## src/rtl/fb_pkg.sv

```systemverilog
// Shared definitions for the framebuffer access arbiter: default geometry, the
// arbiter state encoding and the linear address calculation.
package fb_pkg;

    localparam int unsigned H_ACTIVE_DEF = 640;
    localparam int unsigned V_ACTIVE_DEF = 480;
    localparam int unsigned ADDR_W_DEF   = 19;
    localparam int unsigned DATA_W_DEF   = 8;
    localparam int unsigned COORD_W      = 11;

    // StDrain is the only state that drives a RAM write
    typedef enum logic [1:0] {
        StIdle  = 2'b00,
        StScan  = 2'b01,
        StDrain = 2'b10
    } fb_state_e;

    // Row-major address y*h_active + x; callers truncate to their address width
    function automatic logic [31:0] fb_addr(input logic [COORD_W-1:0] x,
                                            input logic [COORD_W-1:0] y,
                                            input int unsigned h_active);
        return 32'(y) * h_active + 32'(x);
    endfunction

endpackage

```

## src/rtl/fb_wr_fifo.sv

```systemverilog
// Synchronous write buffer of {addr,data} entries. Pointers carry an extra wrap
// bit so full and empty are distinguished without a separate counter.
module fb_wr_fifo #(
    parameter int unsigned DEPTH = 8,
    parameter int unsigned WIDTH = 27
) (
    input  logic             vga_clk,
    input  logic             reset,
    input  logic             push,
    input  logic [WIDTH-1:0] wdata,
    input  logic             pop,
    output logic [WIDTH-1:0] rdata,
    output logic             full,
    output logic             empty
);

    localparam int unsigned AW = $clog2(DEPTH);
    localparam logic [AW:0] PTR_ONE = (AW+1)'(1);

    logic [AW:0]      wr_ptr_q;
    logic [AW:0]      rd_ptr_q;
    logic [WIDTH-1:0] mem_q [DEPTH];
    logic             do_push;
    logic             do_pop;

    assign full  = (wr_ptr_q[AW] != rd_ptr_q[AW]) && (wr_ptr_q[AW-1:0] == rd_ptr_q[AW-1:0]);
    assign empty = (wr_ptr_q == rd_ptr_q);

    // Full is judged on the pre-pop pointers, so a push is refused even if a pop
    // frees a slot in the same cycle.
    assign do_push = push && !full;
    assign do_pop  = pop && !empty;

    assign rdata = mem_q[rd_ptr_q[AW-1:0]];

    always_ff @(posedge vga_clk or negedge reset) begin
        if (!reset) begin
            wr_ptr_q <= '0;
            rd_ptr_q <= '0;
        end else begin
            if (do_push) wr_ptr_q <= wr_ptr_q + PTR_ONE;
            if (do_pop)  rd_ptr_q <= rd_ptr_q + PTR_ONE;
        end
    end

    always_ff @(posedge vga_clk) begin
        if (do_push) mem_q[wr_ptr_q[AW-1:0]] <= wdata;
    end

endmodule

```

## src/rtl/fb_access_arbiter.sv

```systemverilog
// Shares the single framebuffer RAM port between scan-out and a buffered pixel
// writer; writes drain only during blanking. FB_STATS_EN builds the OOB drop counter.
module fb_access_arbiter
    import fb_pkg::*;
#(
    parameter int unsigned H_ACTIVE   = H_ACTIVE_DEF,
    parameter int unsigned V_ACTIVE   = V_ACTIVE_DEF,
    parameter int unsigned ADDR_W     = ADDR_W_DEF,
    parameter int unsigned DATA_W     = DATA_W_DEF,
    parameter int unsigned FIFO_DEPTH = 8
) (
    input  logic                vga_clk,
    input  logic                reset,
    input  logic                blank_n,
    input  logic [COORD_W-1:0]  pixel_h,
    input  logic [COORD_W-1:0]  pixel_v,
    input  logic                wr_valid,
    output logic                wr_ready,
    input  logic [COORD_W-1:0]  wr_x,
    input  logic [COORD_W-1:0]  wr_y,
    input  logic [DATA_W-1:0]   wr_data,
    output logic [ADDR_W-1:0]   ram_addr,
    output logic                ram_we,
    output logic [DATA_W-1:0]   ram_d,
    input  logic [DATA_W-1:0]   ram_q,
    output logic [DATA_W-1:0]   pix_index,
    output logic                pix_valid,
    output logic                oob_err,
    output logic [15:0]         oob_count
);

    localparam logic [COORD_W-1:0] H_LIM = COORD_W'(H_ACTIVE);
    localparam logic [COORD_W-1:0] V_LIM = COORD_W'(V_ACTIVE);
    localparam int unsigned ENTRY_W = ADDR_W + DATA_W;

    fb_state_e            state_q;
    logic                 rdy_q;
    logic                 oob_err_q;
    logic                 blank_d1_q;
    logic                 blank_d2_q;
    logic [ADDR_W-1:0]    ram_addr_q;
    logic [DATA_W-1:0]    ram_d_q;

    logic                 accept;
    logic                 wr_oob;
    logic                 oob_drop;
    logic                 fifo_push;
    logic                 fifo_pop;
    logic                 fifo_full;
    logic                 fifo_empty;
    logic [ENTRY_W-1:0]   fifo_wdata;
    logic [ENTRY_W-1:0]   fifo_rdata;
    logic                 pix_in_range;
    logic [ADDR_W-1:0]    scan_addr;

    // wr_ready stays low until the first clock after reset release
    assign wr_ready  = rdy_q && !fifo_full;
    assign accept    = wr_valid && wr_ready;
    assign wr_oob    = (wr_x >= H_LIM) || (wr_y >= V_LIM);
    assign oob_drop  = accept && wr_oob;
    assign fifo_push = accept && !wr_oob;
    assign fifo_pop  = !blank_n && !fifo_empty;

    assign fifo_wdata   = {ADDR_W'(fb_addr(wr_x, wr_y, H_ACTIVE)), wr_data};
    assign pix_in_range = (pixel_h < H_LIM) && (pixel_v < V_LIM);
    assign scan_addr    = ADDR_W'(fb_addr(pixel_h, pixel_v, H_ACTIVE));

    fb_wr_fifo #(
        .DEPTH (FIFO_DEPTH),
        .WIDTH (ENTRY_W)
    ) u_wr_fifo (
        .vga_clk (vga_clk),
        .reset   (reset),
        .push    (fifo_push),
        .wdata   (fifo_wdata),
        .pop     (fifo_pop),
        .rdata   (fifo_rdata),
        .full    (fifo_full),
        .empty   (fifo_empty)
    );

    // Port owner for the next cycle is decided purely from this cycle's inputs,
    // so rising blank_n pre-empts a drain without popping.
    always_ff @(posedge vga_clk or negedge reset) begin
        if (!reset) begin
            state_q    <= StIdle;
            ram_addr_q <= '0;
            ram_d_q    <= '0;
        end else if (blank_n) begin
            state_q <= StScan;
            if (pix_in_range) ram_addr_q <= scan_addr;
        end else if (!fifo_empty) begin
            state_q    <= StDrain;
            ram_addr_q <= fifo_rdata[ENTRY_W-1:DATA_W];
            ram_d_q    <= fifo_rdata[DATA_W-1:0];
        end else begin
            state_q <= StIdle;
        end
    end

    assign ram_addr = ram_addr_q;
    assign ram_d    = ram_d_q;
    assign ram_we   = (state_q == StDrain);

    always_ff @(posedge vga_clk or negedge reset) begin
        if (!reset) begin
            rdy_q      <= 1'b0;
            oob_err_q  <= 1'b0;
            blank_d1_q <= 1'b0;
            blank_d2_q <= 1'b0;
        end else begin
            rdy_q      <= 1'b1;
            oob_err_q  <= oob_drop;
            blank_d1_q <= blank_n;
            blank_d2_q <= blank_d1_q;
        end
    end

    assign oob_err   = oob_err_q;
    assign pix_valid = blank_d2_q;
    // RAM data arrives two cycles after the coordinates, aligned with blank_d2_q
    assign pix_index = blank_d2_q ? ram_q : '0;

`ifdef FB_STATS_EN
    logic [15:0] oob_count_q;

    always_ff @(posedge vga_clk or negedge reset) begin
        if (!reset) begin
            oob_count_q <= '0;
        end else if (oob_drop && (oob_count_q != 16'hFFFF)) begin
            oob_count_q <= oob_count_q + 16'd1;
        end
    end

    assign oob_count = oob_count_q;
`else
    assign oob_count = 16'h0;
`endif

endmodule

```

## config.mk

```make
export PLATFORM = asap7
export DESIGN_NAME = fb_access_arbiter
export DESIGN_NICKNAME = d
export VERILOG_FILES = /design/src/rtl/fb_pkg.sv /design/src/rtl/fb_wr_fifo.sv /design/src/rtl/fb_access_arbiter.sv
export SDC_FILE = /design/constraint.sdc
export NUM_CORES = 1
export LEC_CHECK = 0
export ABC_AREA = 1
export BUFFER_PORTS_ARGS = -buffer_cell BUFx2_ASAP7_75t_R
export CELL_PAD_IN_SITES_DETAIL_PLACEMENT = 0
export CELL_PAD_IN_SITES_GLOBAL_PLACEMENT = 1
export CORE_UTILIZATION = 52
export CORNER = TC
export CTS_BUF_LIST = BUFx8_ASAP7_75t_R BUFx16f_ASAP7_75t_R
export DETAILED_ROUTE_END_ITERATION = 16
export GPL_ROUTABILITY_DRIVEN = 0
export PLACE_DENSITY_LB_ADDON = 0.12
export SKIP_CTS_REPAIR_TIMING = 1
export SYNTH_ARGS = -nofsm -noshare
export SYNTH_HDL_FRONTEND = slang
export SYNTH_HIERARCHICAL = 1
export SYNTH_MINIMUM_KEEP_SIZE = 0
export SYNTH_SLANG_ARGS = --single-unit
```

## constraint.sdc

```tcl
# times in ps, capacitances in fF
create_clock -name vga_clk -period 1020 [get_ports vga_clk]
set_input_delay 102 -clock vga_clk [delete_from_list [all_inputs] [get_ports vga_clk]]
set_output_delay 102 -clock vga_clk [all_outputs]
set_load 0.5 [all_outputs]
```

==> results of run 1 <==
-- logic make-up (layout without fill, tap and decap cells) --
kind of cell	count (synthesis)	in the layout	synth area share
flops	256	256	0.310
compound gates	507	507	0.236
fa+ha+maj	9	9	0.00728
xor+xnor	62	62	0.0398
buf+inv	485	459	0.125
simple gates	597	597	0.282
other cells	3	57	0.000520
-- registers in the layout, summed over array words and instances (netlist names) --
name / flops
ram_addr: 19
state_q: 2
u_wr_fifo/mem_q: 216
u_wr_fifo/rd_ptr_q: 4
oob_err: 1
ram_d: 8
pix_valid: 1
u_wr_fifo/wr_ptr_q: 4
rdy_q: 1
-- power breakdown --
part           internal (uW)  switching [uW]
combinational            214             431
sequential               399            32.3
clock                    113             108
-- routing by layer --
metal	global-route usage	up-vias	wire length, um
M1	-	6102	-
M2	0.287	9036	2330
M3	0.225	727	2610
M4	0.0214	71	443
M5	0.0126	0	68
M6	0	0	0
M7	0	-	0
-- area by class of cell --
type | instances | area, um2 | share of cell area
flip-flops and latches | 256 | 78.1 | 0.304
inverters | 305 | 13.6 | 0.0528
tie cells | 57 | 2.49 | 0.00969
multi-input cells | 1175 | 142 | 0.554
well taps | 162 | 4.72 | 0.0184
repair buffers | 126 | 9.94 | 0.0387
clock buffers | 19 | 5.37 | 0.0209
clock inverters | 9 | 0.510 | 0.00198
-- worst max-delay path by stage --
stage	from	end	slack, ps	depth (start not counted)
after global routing	u_wr_fifo/rd_ptr_q[1]$_DFFE_PN0P_	ram_addr[10]$_DFFE_PN0P_	374	10
after CTS	u_wr_fifo/rd_ptr_q[1]$_DFFE_PN0P_	ram_addr[10]$_DFFE_PN0P_	402	10
after detailed placement	u_wr_fifo/rd_ptr_q[1]$_DFFE_PN0P_	ram_addr[10]$_DFFE_PN0P_	408	10
after global placement	u_wr_fifo/rd_ptr_q[1]$_DFFE_PN0P_	ram_addr[10]$_DFFE_PN0P_	414	10
after floorplan	wr_y[1]	u_wr_fifo/mem_q[0][26]$_DFFE_PP_	524	12
final	u_wr_fifo/rd_ptr_q[1]$_DFFE_PN0P_	ram_addr[10]$_DFFE_PN0P_	404	10
-- metrics by stage --
stage,setup slack [ps],cell area [um2],util,hold WS [ps]
floorplan,524,255,-,49.4
global placement,414,251,0.523,56.8
detailed placement,408,251,0.523,56.8
CTS,402,257,0.535,30.8
global route,374,257,0.535,31.2
finish,404,257,0.535,33.4
-- placed cells by master, fill, tap and decap left out, types with 2 or more instances in the layout --
| master | instances |
|---|---|
| BUFx3 | 18 |
| OAI21x1 | 241 |
| AOI21x1 | 11 |
| DFFASRHQNx1 | 40 |
| TIEHIx1 | 41 |
| INVx2 | 14 |
| BUFx16f | 14 |
| NOR3x1 | 3 |
| BUFx6f | 5 |
| INVx4 | 2 |
| XOR2x2 | 48 |
| XOR2x1 | 7 |
| OR3x1 | 3 |
| BUFx2 | 102 |
| DFFHQNx1 | 216 |
| INVx1 | 296 |
| AND2x2 | 32 |
| NAND3x1 | 209 |
| OR2x2 | 4 |
| NOR2x2 | 7 |
| NAND3x2 | 10 |
| AO21x1 | 124 |
| NAND2x2 | 14 |
| TIELOx1 | 16 |
| INVx3 | 2 |
| NAND2x1 | 255 |
| OA211x2 | 3 |
| AO221x1 | 5 |
| AOI221x1 | 43 |
| BUFx8 | 5 |
| XNOR2x2 | 7 |
| OR5x1 | 2 |
| OA21x2 | 47 |
| NOR2x1 | 43 |
| AND3x1 | 13 |
| FAx1 | 9 |
| AO22x1 | 12 |
| AOI22x1 | 19 |
==> flow_metrics.env, run 1 <==
export IMPL_period_minus_slack_ps=616
export IMPL_p_leak_uw=0.195
export IMPL_peakVddDrop_mv=2.70
export IMPL_synth_cells=1919
export IMPL_fillers=2582
export IMPL_critPathMaxFanout=27
export IMPL_drive_gt1_frac=0.174
export IMPL_htreeDepth=1
export IMPL_tightest_slew_ps=316
export IMPL_async_reset_ff_frac=0.156
export IMPL_fin_skew_ps=9.39
export IMPL_path_cells="XOR2x1, NOR2x2, NAND2x2, NOR2x1, NOR2x1, INVx1, NAND2x1, INVx1, AO21x1, OA22x2"
export IMPL_netlist_area_um2=252
export IMPL_die_h_um=24.0
export IMPL_cts_buffers=16
export IMPL_clkSinkCount=256
export IMPL_cp_slowest_cell="DFFASRHQNx1"
export IMPL_die_area_um2=578
export IMPL_r2r_slack_ps=404
export IMPL_clk_path_buf_depth=3
export IMPL_fmaxAchievable_mhz=1620
export IMPL_avgSynthCellArea_um2=0.132
export IMPL_fin_nets=2010
export IMPL_grt_pass1_wl_um=8260
export IMPL_insertedDiodeCount=0
export IMPL_place_hpwl_um=3180
export IMPL_seq_area_frac_synth=0.310
export IMPL_drc=0
export IMPL_synth_seq_cells=256
export IMPL_cp_data_arrival_time_ps=696
export IMPL_final_cells=2109
export IMPL_power_density_nw_per_um2=5040
export IMPL_cp_num_buf_inv=2
export IMPL_hold_path_class="primary input to flop"
export IMPL_setup_violations=0
export IMPL_final_setup_tns_ps=0
export IMPL_crit_family="simple AND/OR/NAND/NOR gates"
export IMPL_start_util=0.525
export IMPL_core_area_um2=481
export IMPL_synth_largest_area_cell="DFFHQNx1"
export IMPL_clkTransAtPathRegs_ps=16
export IMPL_slew_headroom=0.0116
export IMPL_pin_count=119
export IMPL_dp_cells=2081
export IMPL_rsz0062_at_grt="false"
export IMPL_area_delta_synth_final_pct=1.90
export IMPL_worstReg2RegStart="u_wr_fifo/rd_ptr_q[1]$_DFFE_PN0P_"
export IMPL_insertion_delay_ps=87
export IMPL_ys_flop_type="DFFHQNx1"
export IMPL_grt_usage=0.112
export IMPL_path_class="flop to flop"
export IMPL_die_w_um=24.0
export IMPL_drtIter0Drc=259
export IMPL_synth_cells_most_frequent="INVx1 (295), NAND2x1 (255), OAI21x1 (241), DFFHQNx1 (216), NAND3x1 (209)"
export IMPL_r2r_end="ram_addr[10]$_DFFE_PN0P_"
export IMPL_holdCritStartpoint="wr_valid"
export IMPL_hold_violations=0
export IMPL_ys_warnings_count=33
export IMPL_routedWlPerCell_um=2.59
export IMPL_cts_tree="built"
export IMPL_period_share=0.604
export IMPL_holdPathStages=2
export IMPL_io_buffers=102
export IMPL_finalWirelength_um=5450
export IMPL_cts_root_buf="BUFx8"
export IMPL_grt_ovfl_total=0
export IMPL_ys_top_cells_by_area="DFFHQNx1 (25%), NAND3x1 (13%), OAI21x1 (11%)"
export IMPL_ant_nets=0
export IMPL_firstDrtPassIters=7
export IMPL_viasPerCell=7.56
export IMPL_critPathCaptureType="flop"
export IMPL_outcome="complete, no violations"
export IMPL_synth_most_common_cell="INVx1"
export IMPL_cp_start_kind="flop"
export IMPL_synth_top_cell_area_share=0.249
export IMPL_rows=81
export IMPL_r2r_cells=10
export IMPL_finalMaxSlewViolations=0
export IMPL_grt_max_degree=153
export IMPL_synth_cell_type_count=44
export IMPL_required_ps=1100
export IMPL_slowest_delay_ps=125
export IMPL_grt_pass1_vias=14616
export IMPL_maxCapViolations=0
export IMPL_power_uw=1300
export IMPL_holdPathEnd="oob_err$_DFF_PN0_"
export IMPL_vias=15936
No activity file was read; power rests on OpenSTA's default activity.
==> inputs of run 2 (changes only) <==
--- a/config.mk
+++ b/config.mk
@@ -9,7 +9,7 @@
 export BUFFER_PORTS_ARGS = -buffer_cell BUFx2_ASAP7_75t_R
 export CELL_PAD_IN_SITES_DETAIL_PLACEMENT = 0
 export CELL_PAD_IN_SITES_GLOBAL_PLACEMENT = 1
-export CORE_UTILIZATION = 52
+export CORE_UTILIZATION = 50
 export CORNER = TC
 export CTS_BUF_LIST = BUFx8_ASAP7_75t_R BUFx16f_ASAP7_75t_R
 export DETAILED_ROUTE_END_ITERATION = 16
==> constraint.sdc (replaced) <==
# times in ps, capacitances in fF
create_clock -name vga_clk -period 650 [get_ports vga_clk]
set_input_delay 65 -clock vga_clk [delete_from_list [all_inputs] [get_ports vga_clk]]
set_output_delay 65 -clock vga_clk [all_outputs]
set_load 0.5 [all_outputs]
==> run 2 against run 1 <==
Against the previous run:
- register-to-register slack worse by 240 ps
- via count up 1.5%
- total power up 58%
- largest cell class unchanged
- first-iteration DRC count down 16%
- worst setup slack worse by 240 ps
- largest power group unchanged
- die area up 3.7%
- combinational power up 58%
- cell area up 0.77%
==> flow_metrics.env, run 2 (synthesis gave the netlist of run 1 again) <==
export IMPL_outcome="complete, no violations"
export IMPL_firstDrtPassIters=4
export IMPL_multiInputGateArea_um2=142
export IMPL_drtIter0Drc=217
export IMPL_tightest_slew_ps=237
export IMPL_slew_headroom=0.260
export IMPL_cts_tree="built"
export IMPL_p_int_uw=1150
export IMPL_final_cells=2126
export IMPL_ant_nets=0
export IMPL_critPathMaxFanout=60
export IMPL_peakVddDrop_mv=6.15
export IMPL_r2r_slack_ps=165
export IMPL_clkSinkCount=256
export IMPL_pin_count=119
export IMPL_fmaxAchievable_mhz=2060
export IMPL_cp_slowest_cell="DFFASRHQNx1"
export IMPL_p_leak_uw=0.198
export IMPL_r2r_end="u_wr_fifo/mem_q[1][23]$_DFFE_PP_"
export IMPL_path_cells="XOR2x1, NOR2x2, NAND2x2, NOR2x1, NOR2x1, AND3x1, INVx1, AOI21x1, BUFx24, NAND3x1, NAND2x1"
export IMPL_grt_max_degree=68
export IMPL_final_setup_tns_ps=0
export IMPL_dpl_cell_area_um2=253
export IMPL_holdWs_ps=14.7
export IMPL_clkTransAtPathRegs_ps=15
export IMPL_fin_skew_ps=8.14
export IMPL_seqPwrFrac=0.328
export IMPL_p_switching_uw=895
export IMPL_m4_length_um=424
export IMPL_place_hpwl_um=3330
export IMPL_layout_common_cells="INVx1 (299), NAND2x1 (255), OAI21x1 (241)"
export IMPL_m3WireLength_um=2560
export IMPL_dp_cells=2096
export IMPL_die_w_um=24.5
export IMPL_routedWlPerCell_um=2.57
export IMPL_insertion_delay_ps=85
export IMPL_area_delta_synth_final_pct=2.69
export IMPL_final_common_cell="INVx1"
export IMPL_hold_violations=0
export IMPL_cp_data_arrival_time_ps=552
export IMPL_slowest_delay_ps=95
export IMPL_io_buffers=102
export IMPL_period_minus_slack_ps=485
export IMPL_hold_path_class="primary input to flop"
export IMPL_finalMaxSlewViolations=0
export IMPL_cts_buffers=17
export IMPL_insertedDiodeCount=0
export IMPL_critPathCaptureType="flop"
export IMPL_drive_gt1_frac=0.178
export IMPL_crit_family="simple AND/OR/NAND/NOR gates"
export IMPL_holdPathEnd="oob_err$_DFF_PN0_"
export IMPL_grt_usage=0.111
export IMPL_wl_m2_um=2400
export IMPL_combinationalPowerShare=0.498
export IMPL_die_area_um2=599
export IMPL_largest_register_ffs=216
export IMPL_r2r_cells=11
export IMPL_required_ps=717
export IMPL_finalWirelength_um=5460
export IMPL_p_clk_frac=0.175
export IMPL_rows=82
export IMPL_register_area_um2=78.1
export IMPL_fillers=2663
export IMPL_holdCritStartpoint="wr_valid"
export IMPL_path_class="flop to flop"
export IMPL_critPathMostFrequentCell="NOR2x1"
export IMPL_core_area_um2=496
export IMPL_maxCapViolations=0
export IMPL_grt_pass1_vias=14972
export IMPL_holdPathStages=3
export IMPL_clk_path_buf_depth=3
export IMPL_cp_startpoint="u_wr_fifo/wr_ptr_q[1]$_DFFE_PN0P_"
export IMPL_drc=0
export IMPL_period_share=0.746
export IMPL_fin_nets=2025
export IMPL_power_density_nw_per_um2=7900
export IMPL_design_area_um2=259
export IMPL_htreeDepth=1
export IMPL_vias=16169
export IMPL_cp_num_buf_inv=2
export IMPL_cp_start_kind="flop"
export IMPL_swShare=0.437
export IMPL_grt_pass1_wl_um=8290
export IMPL_worstReg2RegStart="u_wr_fifo/wr_ptr_q[1]$_DFFE_PN0P_"
export IMPL_cts_root_buf="BUFx8"
export IMPL_setup_violations=0
export IMPL_grt_ovfl_total=0
export IMPL_start_util=0.509
export IMPL_viasPerCell=7.61
export IMPL_die_h_um=24.5
export IMPL_rsz0062_at_grt="false"
[run 2: cell count changes in the layout (fill, tap and decap cells not counted)]
cell / change
BUFx3: +10
INVx1: +3
BUFx6f: +2
INVx2: -2
BUFx16f: +1
BUFx2: +1
BUFx24: +1
INVx4: -1
[run 2: layer usage]
layer	up-vias	track usage	part of all wire
M7	-	0	0
M6	0	0	0
M5	0	0.0115	0.015
M4	70	0.0202	0.078
M3	727	0.218	0.47
M2	9237	0.288	0.44
M1	6135	-	-
[run 2: layout make-up]
class | instances | share of cell area
multi-input cells | 1175 | 0.550
repair buffers | 140 | 0.0448
clock buffers | 20 | 0.0219
inverters | 305 | 0.0523
tie cells | 57 | 0.00962
clock inverters | 9 | 0.00174
flip-flops and latches | 256 | 0.301
well taps | 164 | 0.0184
[run 2: how the worst max path moves through the flow]
stage	to	slack, ps	cells after the start
3_5_place_dp	u_wr_fifo/mem_q[1][25]$_DFFE_PP_	148	12
4_1_cts	ram_addr[3]$_DFFE_PN0P_	183	8
3_3_place_gp	u_wr_fifo/mem_q[7][26]$_DFFE_PP_	154	12
6_report	u_wr_fifo/mem_q[1][23]$_DFFE_PP_	165	11
5_1_grt	u_wr_fifo/mem_q[7][12]$_DFFE_PP_	156	11
2_1_floorplan	u_wr_fifo/mem_q[0][26]$_DFFE_PP_	191	12
[run 2: power groups by stage]
stage	Clock, uW	Sequential, uW	Combinational [uW]
after floorplan	0	678	882
after global placement	0	687	1020
after detailed placement	0	688	1020
after CTS	361	673	1020
after global routing	375	676	1070
final	358	672	1020
[run 2: through the flow]
step / utilization / total power, uW / setup WS, ps
finish: 0.522 / 2050 / 165
global route: 0.522 / 2120 / 156
CTS: 0.522 / 2060 / 183
detailed placement: 0.510 / 1710 / 148
global placement: 0.510 / 1700 / 154
floorplan: - / 1560 / 191
[run 2: tightest hold or removal path: cells and delay by family]
kind                   cells  cell delay (ps)
buffers and inverters      2               33
AND/OR/NAND/NOR            1               15
==> inputs of run 3 (changes only) <==
==> constraint.sdc (replaced) <==
# times in ps, capacitances in fF
create_clock -name vga_clk -period 505 [get_ports vga_clk]
set_input_delay 50.5 -clock vga_clk [delete_from_list [all_inputs] [get_ports vga_clk]]
set_output_delay 50.5 -clock vga_clk [all_outputs]
set_load 0.5 [all_outputs]
==> run 3 against run 2 <==
Against the previous run:
- largest cell class unchanged
- first-iteration DRC count up 35%
- sequential share of layout area down 0.085 points
- non-clock buffer count unchanged
- the run now ends with slew limit, setup timing unresolved
- die area unchanged
- maximum frequency down 4.7%
- sequential cell count unchanged
- via count up 0.59%
- core utilization up 0.15 points
- worst setup slack worse by 170 ps
- worst hold slack worse by 12 ps
- register-to-register slack worse by 170 ps
- cell area up 0.28%
==> flow_metrics.env, run 3 (synthesis gave the netlist of run 1 again) <==
export IMPL_grt_pass1_vias=14750
export IMPL_clkSinkCount=256
export IMPL_cp_slowest_cell="DFFASRHQNx1"
export IMPL_finalWirelength_um=5620
export IMPL_dpl_cell_area_um2=254
export IMPL_period_share=1.01
export IMPL_critPathCaptureType="flop"
export IMPL_power_uw=2660
export IMPL_r2r_slack_ps=-4
export IMPL_outcome="complete, but fails checks"
export IMPL_layout_common_cells="INVx1 (296), NAND2x1 (255), OAI21x1 (241)"
export IMPL_grt_max_degree=107
export IMPL_cts_tree="built"
export IMPL_slowest_delay_ps=95
export IMPL_fin_nets=2025
export IMPL_ant_nets=0
export IMPL_path_cells="XOR2x1, NOR2x2, NAND2x2, NOR2x1, NOR2x1, AND3x1, INVx1, AOI21x1, BUFx24, NAND3x1, NAND2x1"
export IMPL_rsz0062_at_grt="false"
export IMPL_combinationalPowerShare=0.499
export IMPL_power_density_nw_per_um2=10200
export IMPL_crit_family="simple AND/OR/NAND/NOR gates"
export IMPL_p_switching_uw=1170
export IMPL_clkTransAtPathRegs_ps=17
export IMPL_area_delta_synth_final_pct=2.97
export IMPL_period_minus_slack_ps=509
export IMPL_viasPerCell=7.65
export IMPL_fin_ws_ps=-4.04
export IMPL_path_class="flop to flop"
export IMPL_cts_buffers=17
export IMPL_final_cells=2125
export IMPL_core_area_um2=496
export IMPL_die_w_um=24.5
export IMPL_clk_path_buf_depth=3
export IMPL_tightest_slew_ps=320
export IMPL_largest_register_ffs=216
export IMPL_maxCapViolations=0
export IMPL_final_setup_tns_ps=-12.9
export IMPL_setup_violations=7
export IMPL_htreeDepth=1
export IMPL_design_area_um2=260
export IMPL_routedWlPerCell_um=2.65
export IMPL_cp_num_buf_inv=2
export IMPL_dp_cells=2095
export IMPL_die_h_um=24.5
export IMPL_critPathMostFrequentCell="NOR2x1"
export IMPL_drive_gt1_frac=0.180
export IMPL_hold_violations=0
export IMPL_place_hpwl_um=3280
export IMPL_p_clk_frac=0.175
export IMPL_seqPwrFrac=0.326
export IMPL_grt_ovfl_total=0
export IMPL_p_leak_uw=0.200
export IMPL_drc=0
export IMPL_insertion_delay_ps=87
export IMPL_p_int_uw=1490
export IMPL_peakVddDrop_mv=8.70
export IMPL_pin_count=119
export IMPL_grt_usage=0.113
export IMPL_slew_headroom=-0.000120
export IMPL_hold_path_class="primary input to async pin"
export IMPL_io_buffers=102
export IMPL_fin_skew_ps=9.04
export IMPL_start_util=0.509
export IMPL_critPathMaxFanout=72
export IMPL_final_common_cell="INVx1"
export IMPL_rows=82
export IMPL_required_ps=575
export IMPL_grt_pass1_wl_um=8450
export IMPL_cp_data_arrival_time_ps=579
export IMPL_cts_root_buf="BUFx8"
export IMPL_drtIter0Drc=293
export IMPL_vias=16264
export IMPL_cp_start_kind="flop"
export IMPL_fmaxAchievable_mhz=1960
export IMPL_swShare=0.439
export IMPL_die_area_um2=599
export IMPL_finalMaxSlewViolations=2
export IMPL_insertedDiodeCount=0
export IMPL_firstDrtPassIters=4
export IMPL_violations="slew limit, setup timing"
run 3: cell count changes in the layout (fill, tap and decap cells not counted):
cell / previous run / this run
BUFx6f: 7 / 6
BUFx10: 1 / 2
INVx2: 12 / 14
BUFx2: 103 / 104
BUFx3: 28 / 25
INVx1: 299 / 296
BUFx24: 1 / 3
run 3: per-layer routing:
metal  vias up  routed length (um)  GRT usage  part of all wire
M1        6130                   -          -                 -
M2        9288                2430      0.293              0.43
M3         770                2660      0.227              0.47
M4          76                 454     0.0182             0.081
M5           0                  76     0.0130             0.014
M6           0                   0          0                 0
M7           -                   0          0                 0
run 3: power groups by stage:
| stage | clock network [uW] | registers, uW | logic [uW] |
|---|---|---|---|
| after floorplan | 0 | 872 | 1140 |
| after global placement | 0 | 885 | 1330 |
| after detailed placement | 0 | 886 | 1330 |
| after CTS | 468 | 867 | 1330 |
| after global routing | 486 | 871 | 1390 |
| final | 464 | 866 | 1330 |
run 3: cell type report:
cell class | instances | area, um2
Fill cell | 2705 | 236
Sequential cell | 256 | 78.1
Timing Repair Buffer | 140 | 12.4
Clock buffer | 20 | 5.69
Inverter | 305 | 13.6
Tie cell | 57 | 2.49
Multi-Input combinational cell | 1175 | 142
Clock inverter | 8 | 0.437
Tap cell | 164 | 4.78
run 3: worst paths after layout:
kind,start,end,cells after the start
worst max register to register,u_wr_fifo/wr_ptr_q[1]$_DFFE_PN0P_,u_wr_fifo/mem_q[6][10]$_DFFE_PP_,11
worst min-delay path,reset,ram_addr[12]$_DFFE_PN0P_,1
max in group asynchronous,reset,ram_d[3]$_DFFE_PN0P_,1
min in group vga_clk,blank_n,state_q[0]$_DFF_PN0_,2
worst max-delay path,u_wr_fifo/wr_ptr_q[1]$_DFFE_PN0P_,u_wr_fifo/mem_q[6][10]$_DFFE_PP_,11
worst min register to register,state_q[0]$_DFF_PN0_,pix_valid$_DFF_PN0_,1
run 3: through the flow:
stage	hold slack [ps]	setup slack, ps	utilization
after floorplan	29.3	60.2	-
after global placement	50.1	30.5	0.511
after detailed placement	50.7	29.6	0.511
after CTS	-21.9	67.3	0.524
after global routing	3.69	4.13	0.524
final	2.49	-4.04	0.524
run 3: worst register-to-register path: stages, from the launching register on:
cell and delay (ps):
DFFASRHQNx1 95, XOR2x1 46, NOR2x2 19, NAND2x2 18
NOR2x1 15, NOR2x1 18, AND3x1 34, INVx1 14
AOI21x1 42, BUFx24 47, NAND3x1 126, NAND2x1 20
